## src/rtl/uart_pkg.sv

```systemverilog
// Shared UART definitions (frame state encoding, default timing) for the rx and tx paths.
package uart_pkg;

   localparam int unsigned DEF_CLKS_PER_BIT = 868;
   localparam int unsigned DEF_DATA_BITS    = 8;

   typedef enum logic [2:0] {
      IDLE,
      START,
      DATA,
      PARITY,
      STOP,
      BREAK
   } uart_state_t;

endpackage

```

## src/rtl/uart_bit_timer.sv

```systemverilog
// Loadable down-counter: tick while the count is zero, then reload one bit period.
module uart_bit_timer
   import uart_pkg::*;
#(
   parameter int unsigned CLKS_PER_BIT = DEF_CLKS_PER_BIT,
   parameter int unsigned CNT_W        = $clog2(CLKS_PER_BIT)
) (
   input  logic             clk,
   input  logic             reset,
   input  logic             load,
   input  logic [CNT_W-1:0] load_val,
   output logic             tick
);

   logic [CNT_W-1:0] cnt;

   assign tick = (cnt == '0);

   always_ff @(posedge clk or negedge reset) begin
      if (!reset)
         cnt <= '0;
      else if (load)
         cnt <= load_val;
      else if (tick)
         cnt <= CNT_W'(CLKS_PER_BIT - 1);
      else
         cnt <= cnt - 1'b1;
   end

endmodule

```

## src/rtl/uart_rx_deframer.sv

```systemverilog
// UART receive deframer: 8N1 mid-bit sampling, valid/ready output, ferr/ovr/cek pulses.
// Define UART_RX_PARITY_EN for an even-parity bit and the rx_perr output.
module uart_rx_deframer
   import uart_pkg::*;
#(
   parameter int unsigned CLKS_PER_BIT = DEF_CLKS_PER_BIT,
   parameter int unsigned DATA_BITS    = DEF_DATA_BITS
) (
   input  logic                 clk,
   input  logic                 reset,
   input  logic                 rxd,
   input  logic                 rx_ready,
   output logic [DATA_BITS-1:0] rx_data,
   output logic                 rx_valid,
   output logic                 rx_ferr,
   output logic                 rx_ovr,
`ifdef UART_RX_PARITY_EN
   output logic                 rx_perr,
`endif
   output logic                 rx_busy,
   output logic                 rx_cek
);

   localparam int unsigned CNT_W = $clog2(CLKS_PER_BIT);

   uart_state_t          state, state_nxt;
   logic                 rxd_m, rxd_s;
   logic                 tick, t_load;
   logic                 shift_en, frame_end, deliver, ovr_set, ferr_set, perr_set, par_chk;
   logic                 par_bad;
   logic [DATA_BITS-1:0] shreg;
   logic [2:0]           bit_idx;

   always_ff @(posedge clk or negedge reset) begin
      if (!reset) begin
         rxd_m <= 1'b1;
         rxd_s <= 1'b1;
      end else begin
         rxd_m <= rxd;
         rxd_s <= rxd_m;
      end
   end

   uart_bit_timer #(
      .CLKS_PER_BIT (CLKS_PER_BIT),
      .CNT_W        (CNT_W)
   ) u_timer (
      .clk      (clk),
      .reset    (reset),
      .load     (t_load),
      .load_val (CNT_W'(CLKS_PER_BIT / 2 - 1)),
      .tick     (tick)
   );

   always_ff @(posedge clk or negedge reset) begin
      if (!reset)
         state <= IDLE;
      else
         state <= state_nxt;
   end

   always_comb begin
      state_nxt = state;
      t_load    = 1'b0;
      shift_en  = 1'b0;
      par_chk   = 1'b0;
      frame_end = 1'b0;
      deliver   = 1'b0;
      ovr_set   = 1'b0;
      ferr_set  = 1'b0;
      perr_set  = 1'b0;
      case (state)
         IDLE:
            if (!rxd_s) begin
               state_nxt = START;
               t_load    = 1'b1;
            end
         START:
            if (tick) state_nxt = rxd_s ? IDLE : DATA;
         DATA:
            if (tick) begin
               shift_en = 1'b1;
`ifdef UART_RX_PARITY_EN
               if (bit_idx == 3'(DATA_BITS - 1)) state_nxt = PARITY;
`else
               if (bit_idx == 3'(DATA_BITS - 1)) state_nxt = STOP;
`endif
            end
`ifdef UART_RX_PARITY_EN
         PARITY:
            if (tick) begin
               par_chk   = 1'b1;
               state_nxt = STOP;
            end
`endif
         STOP:
            // An acceptance in the same cycle frees the holding register first.
            if (tick) begin
               frame_end = 1'b1;
               if (!rxd_s) begin
                  ferr_set  = 1'b1;
                  state_nxt = BREAK;
               end else begin
                  state_nxt = IDLE;
                  if (par_bad)
                     perr_set = 1'b1;
                  else if (rx_valid && !rx_ready)
                     ovr_set = 1'b1;
                  else
                     deliver = 1'b1;
               end
            end
         BREAK:
            if (rxd_s) state_nxt = IDLE;
         default:
            state_nxt = IDLE;
      endcase
   end

   always_ff @(posedge clk or negedge reset) begin
      if (!reset) begin
         shreg    <= '0;
         bit_idx  <= '0;
         rx_data  <= '0;
         rx_valid <= 1'b0;
         rx_ferr  <= 1'b0;
         rx_ovr   <= 1'b0;
         rx_cek   <= 1'b0;
      end else begin
         rx_ferr <= ferr_set;
         rx_ovr  <= ovr_set;
         rx_cek  <= frame_end;
         if (shift_en) begin
            shreg   <= {rxd_s, shreg[DATA_BITS-1:1]};
            bit_idx <= bit_idx + 1'b1;
         end else if (state != DATA) begin
            bit_idx <= '0;
         end
         if (deliver) begin
            rx_data  <= shreg;
            rx_valid <= 1'b1;
         end else if (rx_valid && rx_ready) begin
            rx_valid <= 1'b0;
         end
      end
   end

`ifdef UART_RX_PARITY_EN
   always_ff @(posedge clk or negedge reset) begin
      if (!reset) begin
         par_bad <= 1'b0;
         rx_perr <= 1'b0;
      end else begin
         rx_perr <= perr_set;
         if (par_chk) par_bad <= ^{shreg, rxd_s};
      end
   end
`else
   assign par_bad = 1'b0;
`endif

   assign rx_busy = (state != IDLE);

endmodule
```

## config.mk

```make
export PLATFORM = ihp-sg13g2
export DESIGN_NAME = uart_rx_deframer
export DESIGN_NICKNAME = d
export VERILOG_FILES = /design/src/rtl/uart_pkg.sv /design/src/rtl/uart_bit_timer.sv /design/src/rtl/uart_rx_deframer.sv
export SDC_FILE = /design/constraint.sdc
export NUM_CORES = 1
export LEC_CHECK = 0
export ABC_CLOCK_PERIOD_IN_PS = 3600
export BUFFER_PORTS_ARGS = -buffer_cell sg13g2_buf_2
export CAP_MARGIN = 20
export CORE_ASPECT_RATIO = 1.25
export CORE_MARGIN = 20
export CORE_UTILIZATION = 40
export DETAILED_ROUTE_END_ITERATION = 12
export GPL_TIMING_DRIVEN = 0
export HOLD_SLACK_MARGIN = 0.03
export PLACE_DENSITY_LB_ADDON = 0.1
export SYNTH_ARGS = -nofsm -noshare
export SYNTH_HDL_FRONTEND = slang
export SYNTH_SLANG_ARGS = --single-unit
```

## constraint.sdc

```tcl
create_clock -name clk -period 3.6 [get_ports clk]
set_input_delay 0.36 -clock clk [delete_from_list [all_inputs] [get_ports clk]]
set_output_delay 0.36 -clock clk [all_outputs]
set_load 0.05 [all_outputs]
```

Word level (Yosys, flattened, before mapping)
Index checks and enable logic that the tools add are counted.
{"block": "word_totals", "memories": 0, "out_inout_bits": 13, "in_bits": 4, "latch_bits": 0, "elab_cells": 64, "romBits": 0, "ramBits": 0, "regBits": 38}
{"block": "op_classes", "muxes": 30, "n_addsub": 2, "bitwise_logic": 0, "div_mod_pow": 0, "order_cmp": 0, "n_eq_ne": 12, "mul": 0, "n_shift": 0, "reduce_logical": 9}
{"operator": "$mux W3", "count": 9}
{"operator": "$mux W10", "count": 2}
{"operator": "$mux W1", "count": 17}
{"operator": "$pmux W3 S5", "count": 1}
{"operator": "$ne A2 B2 Y1 const B", "count": 6}
{"operator": "$logic_not A10 Y1", "count": 1}
{"operator": "$sub A10 B1 Y10 const B", "count": 1}
{"operator": "$eq A3 B3 Y1 const B", "count": 3}
{"operator": "$reduce_and A6 Y1", "count": 1}
{"operator": "$reduce_bool A2 Y1", "count": 2}
{"operator": "$add A3 B1 Y3 const B", "count": 1}
{"operator": "$eq A3 B1 Y1 const B", "count": 1}
{"operator": "$eq A3 B2 Y1 const B", "count": 1}
{"operator": "$logic_not A3 Y1", "count": 1}
{"operator": "$ne A3 B2 Y1 const B", "count": 1}
{"operator": "$reduce_bool A3 Y1", "count": 1}
{"operator": "$logic_and A1 B1 Y1", "count": 2}
{"operator": "$mux W2", "count": 1}
{"operator": "$logic_not A1 Y1", "count": 1}

Depth between registers and ports, before layout
Gate-level depths: netlist of run 1.
{"block": "depth", "ltp_word": 7, "ltp_mapped": 5}

Hierarchy
From an unflattened synthesis of run 1, not the netlist that was laid out.
{"block": "hier_totals", "hier_cells": 157, "hier_area_um2": 3155.2}
{"mod": "uart_rx_deframer", "area_each_um2": 2077.5, "cells_each": 88, "instances": 1, "seq_area_each_um2": 1371.7}
{"mod": "uart_bit_timer", "area_each_um2": 1077.7, "cells_each": 69, "instances": 1, "seq_area_each_um2": 489.9}

Worst setup path after synthesis of run 1
OpenSTA, ideal clock, no wires.
{"block": "synth_path", "path_kind": "reg-to-reg", "start": "reg u_timer.cnt[1]", "end": "reg rx_data[0]", "stages_incl_launch_ff": 5, "period_less_slack_ns": 1.245, "setup_slack_ns": 2.355, "t_arrival_ns": 1.121, "t_required_ns": 3.477, "n_path_buf": 0, "path_cell_list": "dfrbpq_1 nor3_2 nand3_1 nor4_2 mux2_1"}
{"block": "synth_between", "elab_chain_len": 3}
{"element": "start: declaration", "line_no": "uart_bit_timer.sv:15", "text": "logic [CNT_W-1:0] cnt;"}
{"element": "start signal: assignment", "line_no": "uart_bit_timer.sv:23", "text": "cnt <= load_val;"}
{"element": "start signal: assignment", "line_no": "uart_bit_timer.sv:25", "text": "cnt <= CNT_W'(CLKS_PER_BIT - 1);"}
{"element": "start signal: assignment", "line_no": "uart_bit_timer.sv:27", "text": "cnt <= cnt - 1'b1;"}
{"element": "$logic_not A10 Y1", "line_no": "uart_bit_timer.sv:17", "text": "assign tick = (cnt == '0);"}
{"element": "$mux W1", "line_no": "uart_rx_deframer.sv:98", "text": "if (tick) begin"}
{"element": "$mux W1", "line_no": "uart_rx_deframer.sv:72", "text": "case (state)"}
{"element": "end signal: assignment", "line_no": "uart_rx_deframer.sv:140", "text": "rx_data <= shreg;"}
{"element": "end: declaration", "line_no": "uart_rx_deframer.sv:13", "text": "output logic [DATA_BITS-1:0] rx_data,"}
Every way passes these cells.
A chain may end at the register's enable or synchronous reset.

Final worst setup path of run 1
{"block": "layout_path", "start": "reg u_timer.cnt[1]", "end": "reg rx_data[5]"}
Same word-level chain as after synthesis.

==> out/qor.yml, run 1 <==
status: "complete, no violations"
netlist_area_um2: 2900
diodes: 0
pre_cts_ws_ns: 2.10
clk_latency_ns: 0.23
core_area_um2: 6880
min_period_ns: 1.53
wl_metal2_um: 2490
setup.worst_path.end_class: "flop"
yosys.area_share.simple_pct: 16.1
peakVddDrop_mv: 2.53
slew_violations: 0
synth_top_cell_by_area: "dfrbpq_1"
final_cell_mix: "dfrbpq_1, mux2_1, buf_2"
yosys-top-cells-area: "dfrbpq_1, mux2_1, nand2_1"
track_usage_pct: 4.27
synthDominantCellAreaShare_pct: 64.2
first_global_vias: 1114
synthCells: 132
cts_tree: "built"
grt_max_degree: 9
num_io_pins: 17
syn_area_per_cell_um2: 22.0
crit_type: "flop to flop"
ys_ff_latch: 38
grt_overflow: 0
die_area_um2: 15700
synth_comb_area_leader: "simple AND/OR/NAND/NOR gates"
leakage_nw: 244
tap_cells: 0
first_iter_violations: 53
initial_core_util_pct: 42.1
power.density_nw_per_um2: 287
drive_gt1_share_pct: 17.9
fill_cells: 387
drc: 0
rows: 24
min_path_type: "flop to flop"
crit_slowest_cell: "nor4_2"
synth_xor_area_share_pct: 2.50
grt_pass1_wl_um: 6950
critPathMaxStageDelay_ns: 0.52
clock.fmax_ghz: 0.655
clk_transition_reported_paths_ns: 0.04
dieWidth_um: 116
finalHoldViolCount: 0
rsz0062_at_grt: "no"
start_kind: "flop"
antenna_left: 0
synth.yosys.warnings: 1
cts_resized: 0
synth-main-ff-cell: "dfrbpq_1"
postCtsSetupBuffers: 0
crit_chain: "nor3_2, nand3_1, nor4_2, mux2_1"
cts.sink_count: 38
die_height_um: 135
skew_ns: 0.00587
antenna_found_initial: 0
dr_wl_metal4_um: 22
clockBufferDepth: 2
tns_ns: 0
tightest_slew_ns: 0.550
layout.nets: 172
synth_compound_area_share_pct: 5.07
cts_hold_buf: 0
worstPathRequired_ns: 3.71
max_cap_violations: 0
drt-total-wl_um: 4380
muxShareOfSynthArea_pct: 10.0
dr_total_vias: 1053
cts_buffers: 9
dr_wl_metal3_um: 1870
avgRoutedWirePerCell_um: 26.1
mostFrequentLayoutCell: "dfrbpq_1"
cts_htree_levels: 3
drt-vias-per-instance: 6.27
period_share_pct: 42.4
gp_congestion: 0.509
cp_data_arrival_time_ns: 1.64
drv_fanout: 0
setup_viol: 0
hpwlAfterDp_um: 3130
ys_types: 26
fin_ws_ns: 2.07
relSlewSlack_pct: 78.0
cts_root_buf: "buf_4"
syn_nets: 136
drt_first_pass_iters: 4
worstPathMaxFanout: 8
seq_area_frac_synth_pct: 64.2
crit_buf_inv: 0
port_buffers: 16
crit_family: "simple AND/OR/NAND/NOR gates"
areaGrowthSynthToFinish_pct: 12.1
==> power by group <==
part | switching (mW) | internal (mW) | total (mW)
registers | 0.0329 | 0.637 | 0.670
clock network | 0.0918 | 0.0931 | 0.185
logic | 0.0397 | 0.0391 | 0.0789
total | 0.164 | 0.770 | 0.934
==> registers in the layout, summed over array words and instances (netlist names) <==
register	count
bit_idx	3
rx_cek	1
rx_data	8
rx_ferr	1
rx_ovr	1
rx_valid	1
rxd_m	1
rxd_s	1
shreg	8
state	3
u_timer.cnt	10
==> worst paths after layout <==
kind,from,endpoint,slack [ns],cells past startpoint
hold reg to reg,rxd_m,rxd_s,0.20,0
min in group asynchronous,reset,state[0],0.58,3
max in group asynchronous,reset,rx_data[7],2.71,4
hold / removal,rxd_m,rxd_s,0.20,0
setup / recovery,u_timer.cnt[1],rx_data[5],2.07,4
setup reg to reg,u_timer.cnt[1],rx_data[5],2.07,4
==> synthesized netlist by cell type, drive strengths merged, types with 3 or more instances <==
master,count
o21ai,8
nand2b,3
or2,3
xor2,4
nand3,5
or3,4
nor3,5
nor2,6
mux2,16
dfrbpq,38
buf,3
nor4,3
nand2,12
inv,6
a21oi,7
==> logic make-up after synthesis <==
| group | count (synthesis) |
|---|---|
| compound gates | 16 |
| xor+xnor | 5 |
| buf+inv | 9 |
| flops | 38 |
| mux | 16 |
| simple gates | 48 |
==> cell type report <==
type / count / area (µm²) / share of cell area (%)
inverters: 6 / 32.7 / 1.00
clock buffers: 9 / 131 / 4.02
clock inverters: 2 / 10.9 / 0.335
plain buffers: 3 / 29.0 / 0.893
flip-flops and latches: 38 / 1860 / 57.3
repair buffers: 25 / 210 / 6.47
multi-input cells: 85 / 976 / 30.0
==> metrics by stage <==
step	hold slack, ns	power [mW]	util [%]	instance area [µm²]	cells
6_report	0.195	0.934	47.3	3250	168
5_1_grt	0.207	0.972	47.3	3250	168
4_1_cts	0.196	0.943	47.3	3250	168
3_5_place_dp	0.184	0.755	45.2	3110	157
3_3_place_gp	0.185	0.750	44.3	3040	148
2_1_floorplan	0.184	0.729	-	2900	132
==> metal layers <==
layer / share of wire, % / up-vias / track usage [%]
Metal5: 0 / - / 0
Metal4: 0.50 / 0 / 0
Metal3: 43 / 4 / 6.13
Metal2: 57 / 485 / 11.8
Metal1: - / 564 / -
Note: power is estimated with default switching activity, not from simulation.
==> run 2: changes to the inputs <==
Settings changed: ABC_AREA from default to 1, ABC_CLOCK_PERIOD_IN_PS 3600 to 1400.
Clock period 3.6 ns to 1.4 ns, I/O delays scaled along.
==> run 2 against run 1 <==
- routed wire length rose by 18%
- synthesized area grew 3.2%
- setup slack got worse by 2.0 ns
- synthesized cell count is 30% higher
- critical path depth up 8
- global-route usage grew 0.63 points
- via count increased by 21%
- first-iteration DRC count is 36% higher
- clock power increased to 2.6 times the previous value
- critical endpoint is now rx_data[6]
- largest cell class unchanged
- highest routed layer unchanged
==> out/qor.yml, run 2 <==
status: "complete, no violations"
critPathMaxStageDelay_ns: 0.19
clk_transition_reported_paths_ns: 0.04
die_height_um: 137
fill_cells: 411
clock.fmax_ghz: 0.732
utilization_pct: 53.4
drive_gt1_share_pct: 25.4
antenna_found_initial: 0
worstPathRequired_ns: 1.52
power.density_nw_per_um2: 725
ys_types: 20
antenna_left: 0
regMostFlops: "u_timer.cnt"
drt-vias-per-instance: 5.61
synth_xor_area_share_pct: 0.970
synth.yosys.warnings: 1
cts.sink_count: 38
drv_fanout: 0
setup_viol: 0
die_area_um2: 16000
hold_slack_ns: 0.200
initial_core_util_pct: 42.9
gr-usage-metal2_pct: 13.4
grt_max_degree: 9
power_mw: 2.70
synth_top_cell_by_area: "dfrbpq_1"
final_area_um2: 3720
port_buffers: 16
worstPathMaxFanout: 8
crit_type: "flop to flop"
ys_ff_latch: 38
synth_compound_area_share_pct: 7.34
finalHoldViolCount: 0
yosys-top-cells-area: "dfrbpq_1, nand2_1, nand3_1"
synthCells: 171
cts_htree_levels: 3
track_usage_pct: 4.89
muxShareOfSynthArea_pct: 1.82
max_cap_violations: 0
gr-usage-metal4_pct: 0
drt_first_pass_iters: 4
crit_buf_inv: 4
seq_area_frac_synth_pct: 62.2
dr_total_vias: 1279
pre_cts_ws_ns: -0.389
tightest_slew_ns: 0.240
first_iter_violations: 72
clk_latency_ns: 0.23
largest_reg_flops: 10
syn_nets: 175
crit_family: "simple AND/OR/NAND/NOR gates"
fin_ws_ns: 0.0330
areaGrowthSynthToFinish_pct: 24.4
synth-main-ff-cell: "dfrbpq_1"
grt_overflow: 0
netlist_area_um2: 2990
synth_comb_area_leader: "simple AND/OR/NAND/NOR gates"
yosys.area_share.simple_pct: 21.4
layout.nets: 232
final_cell_mix: "dfrbpq_1, nand2_1, buf_1"
core_area_um2: 6970
peakVddDrop_mv: 3.35
dpl_cell_area_um2: 3220
setup.worst_path.end_class: "flop"
cts_tree: "built"
syn_area_per_cell_um2: 17.5
clockBufferDepth: 2
min_period_ns: 1.37
crit_slowest_cell: "dfrbpq_2"
cts_root_buf: "buf_4"
rrSetupSlack_ns: 0.03
avgRoutedWirePerCell_um: 22.7
first_global_vias: 1317
min_path_type: "flop to flop"
slew_violations: 0
start_kind: "flop"
synth_commonest_cells: "dfrbpq_1, nand2_1, inv_1, nand3_1, nor2_1"
drt-total-wl_um: 5180
relSlewSlack_pct: 90.4
dieWidth_um: 117
largestRegisters: "u_timer.cnt x10, rx_data x8, shreg x8"
crit_chain: "nor2_2, nand4_1, nor3_2, nand4_1, buf_4, buf_16, nor2_2, nand3_1, buf_4, buf_16, nand2_1, nand2_1"
synthDominantCellAreaShare_pct: 62.2
busiest_layer: "Metal2"
tap_cells: 0
rsz0062_at_grt: "yes"
gp_congestion: 0.472
grt_pass1_wl_um: 8250
mostFrequentLayoutCell: "dfrbpq_1"
drc: 0
num_io_pins: 17
hpwlAfterDp_um: 3570
cp_data_arrival_time_ns: 1.48
leakage_nw: 221
skew_ns: 0.00591
rows: 24
period_share_pct: 97.6
use_metal3_pct: 7.11
diodes: 0
cts_buffers: 9
## run 2: changes by cell type after synthesis, moves of 3 or more
cell     previous run  this run
nand3_1             5        16
nor2_2              0         3
xor2_1              4         0
or2_1               3         0
o21ai_1             8        11
inv_1               6        22
a21oi_1             7        10
or3_1               3         0
nand2_1            12        38
nor2_1              6        12
mux2_1             16         3
## run 2: cells by family (layout without fill, tap and decap cells)
family | after synthesis | after routing
xor gates and xnor gates | 2 | 2
DFF | 38 | 38
muxes | 3 | 3
AOI/OAI and AO/OA | 23 | 23
buffers and inverters | 27 | 84
and+or+nand+nor | 78 | 78
## run 2: power breakdown
part           internal (mW)  switching (mW)  total [mW]
Combinational          0.158           0.305       0.462
Sequential              1.68          0.0666        1.75
Clock                  0.239           0.246       0.486
Total                   2.08           0.617        2.70
## run 2: per-layer routing
metal / vias up / wire length, µm
Metal3: 14 / 2180
Metal5: - / 0
Metal2: 570 / 2940
Metal1: 695 / -
Metal4: 0 / 63
## run 2: per-stage QoR
stage	instances	TNS [ns]
floorplan	171	0
global placement	187	-0.167
detailed placement	198	-5.03
CTS	224	0
global route	228	-1.03
finish	228	0
## run 2: final timing paths
kind	startpoint	end	cells after the start
min in group asynchronous	reset	u_timer.cnt[7]	2
worst min-delay path	rxd_m	rxd_s	0
max in group asynchronous	reset	u_timer.cnt[2]	4
worst min register to register	rxd_m	rxd_s	0
worst max-delay path	u_timer.cnt[0]	rx_data[6]	12
worst max register to register	u_timer.cnt[0]	rx_data[6]	12
## run 2: repair_timing
action | CTS | global route
pin swaps | 3 | 9
hold buffers | 1 | 0
setup buffers | 15 | 7
gates resized for setup | 13 | 23
setup endpoints to repair | 21 | 27
hold endpoints to repair | 1 | 0
## run 2: layout make-up
cell class / count / area (µm²) / share of cell area, %
repair buffers: 46 / 535 / 14.4
clock buffers: 9 / 131 / 3.51
multi-input cells: 106 / 992 / 26.7
plain buffers: 4 / 59.9 / 1.61
inverters: 23 / 129 / 3.46
clock inverters: 2 / 10.9 / 0.292
flip-flops and latches: 38 / 1870 / 50.1
==> run 3: changes to the inputs <==
Settings changed: MAX_ROUTING_LAYER from default to Metal4.
==> run 3 against run 2 <==
- via count increased by 0.94%
- clock-buffer cell count unchanged
- sequential share of layout area unchanged
- sequential power about the same
- design area unchanged
- clock skew increased by 0.00056 ns
- critical path depth unchanged
- fmax decreased by 0.28%
- critical path type unchanged
- highest routed layer unchanged
==> out/qor.yml, run 3 (same netlist as run 2, synthesis figures left out) <==
power.density_nw_per_um2: 725
port_buffers: 16
clockBufferDepth: 2
cts_tree: "built"
skew_ns: 0.00647
worstPathMaxFanout: 8
setup_viol: 0
start_kind: "flop"
final_area_um2: 3720
drt-vias-per-instance: 5.66
worstPathRequired_ns: 1.52
rsz0062_at_grt: "yes"
cts.sink_count: 38
reg2reg_depth: 12
cts_buffers: 9
num_io_pins: 17
clk_latency_ns: 0.23
gp_congestion: 0.579
clk_transition_reported_paths_ns: 0.04
first_iter_violations: 112
clock.fmax_ghz: 0.729
setup.worst_path.end_class: "flop"
areaGrowthSynthToFinish_pct: 24.4
period_share_pct: 97.9
tns_ns: 0
r2r_end: "rx_data[6]"
fill_cells: 409
cp_data_arrival_time_ns: 1.49
antenna_left: 0
die_area_um2: 16000
drt_first_pass_iters: 4
slew_violations: 0
initial_core_util_pct: 42.9
min_period_ns: 1.37
track_usage_pct: 6.85
power_mw: 2.70
dpl_cell_area_um2: 3220
dr_total_vias: 1291
whs_path_depth: 0
min_from: "rxd_m"
max_cap_violations: 0
cts_htree_levels: 3
grt_max_degree: 9
holdPathEnd: "rxd_s"
fin_ws_ns: 0.0292
core_area_um2: 6970
min_path_type: "flop to flop"
grt_overflow: 0
largestRegisters: "u_timer.cnt x10, rx_data x8, shreg x8"
status: "complete, no violations"
rr_startpoint: "u_timer.cnt[0]"
diodes: 0
pre_cts_ws_ns: -0.389
dieWidth_um: 117
drv_fanout: 0
peakVddDrop_mv: 3.42
cts_root_buf: "buf_4"
tap_cells: 0
layout.nets: 232
avgRoutedWirePerCell_um: 22.6
crit_type: "flop to flop"
relSlewSlack_pct: 90.3
drt-total-wl_um: 5160
finalHoldViolCount: 0
die_height_um: 137
rows: 24
first_global_vias: 1330
antenna_found_initial: 0
drc: 0
leakage_nw: 222
largest_reg_flops: 10
drive_gt1_share_pct: 25.4
final_cell_mix: "dfrbpq_1, nand2_1, buf_1"
mostFrequentLayoutCell: "dfrbpq_1"
regMostFlops: "u_timer.cnt"
rrSetupSlack_ns: 0.03
hpwlAfterDp_um: 3570
grt_pass1_wl_um: 8240
tightest_slew_ns: 0.244
[run 3: power breakdown]
part / internal (mW) / switching (mW)
Sequential: 1.68 / 0.0653
Clock: 0.239 / 0.250
Combinational: 0.158 / 0.302
Total: 2.08 / 0.617
[run 3: layout make-up]
class / count / area [µm²] / area share [%]
inverter: 23 / 129 / 3.46
timing repair buffer: 46 / 535 / 14.4
clock buffer: 9 / 131 / 3.51
sequential: 38 / 1870 / 50.1
multi-input combinational: 106 / 992 / 26.7
clock inverter: 2 / 10.9 / 0.292
buffer: 4 / 59.9 / 1.61
[run 3: stage by stage]
step                utilization, %  instances  hold slack, ns
floorplan                        -        171           0.184
global placement              45.0        187           0.185
detailed placement            46.2        198           0.187
CTS                           50.7        224           0.202
global route                  53.4        228           0.208
finish                        53.4        228           0.202
[run 3: how the worst max path moves through the flow]
| stage | cells past startpoint | slack, ns | from | end |
|---|---|---|---|---|
| finish | 12 | 0.03 | u_timer.cnt[0] | rx_data[6] |
| global route | 12 | -0.09 | u_timer.cnt[0] | rx_data[6] |
| CTS | 10 | 0.0009 | u_timer.cnt[1] | rx_data[7] |
| detailed placement | 11 | -0.39 | u_timer.cnt[0] | shreg[1] |
| global placement | 8 | -0.02 | u_timer.cnt[0] | rx_data[7] |
| floorplan | 9 | 0.19 | u_timer.cnt[1] | bit_idx[0] |
[run 3: metal layers]
metal / track usage (%) / wire (µm)
Metal2: 13.4 / 2870
Metal3: 7.07 / 2170
Metal4: 0 / 131
Metal5: - / 0
[run 3: critical path, cell delays in order, from the launching register on]
cell,delay [ns]
dfrbpq_2,0.19
nor2_2,0.06
nand4_1,0.15
nor3_2,0.12
nand4_1,0.13
buf_4,0.12
buf_16,0.08
nor2_2,0.05
nand3_1,0.09
buf_4,0.11
buf_16,0.08
nand2_1,0.03
nand2_1,0.04
[run 3: what timing repair did]
item                                   in CTS  in global routing
setup endpoints to repair                  21                 27
hold buffers                                1                  0
gates resized for setup                    13                 23
endpoints found under the hold margin       1                  0
gates cloned                                0                  0
pin swaps                                   3                  9
setup buffers                              15                  7
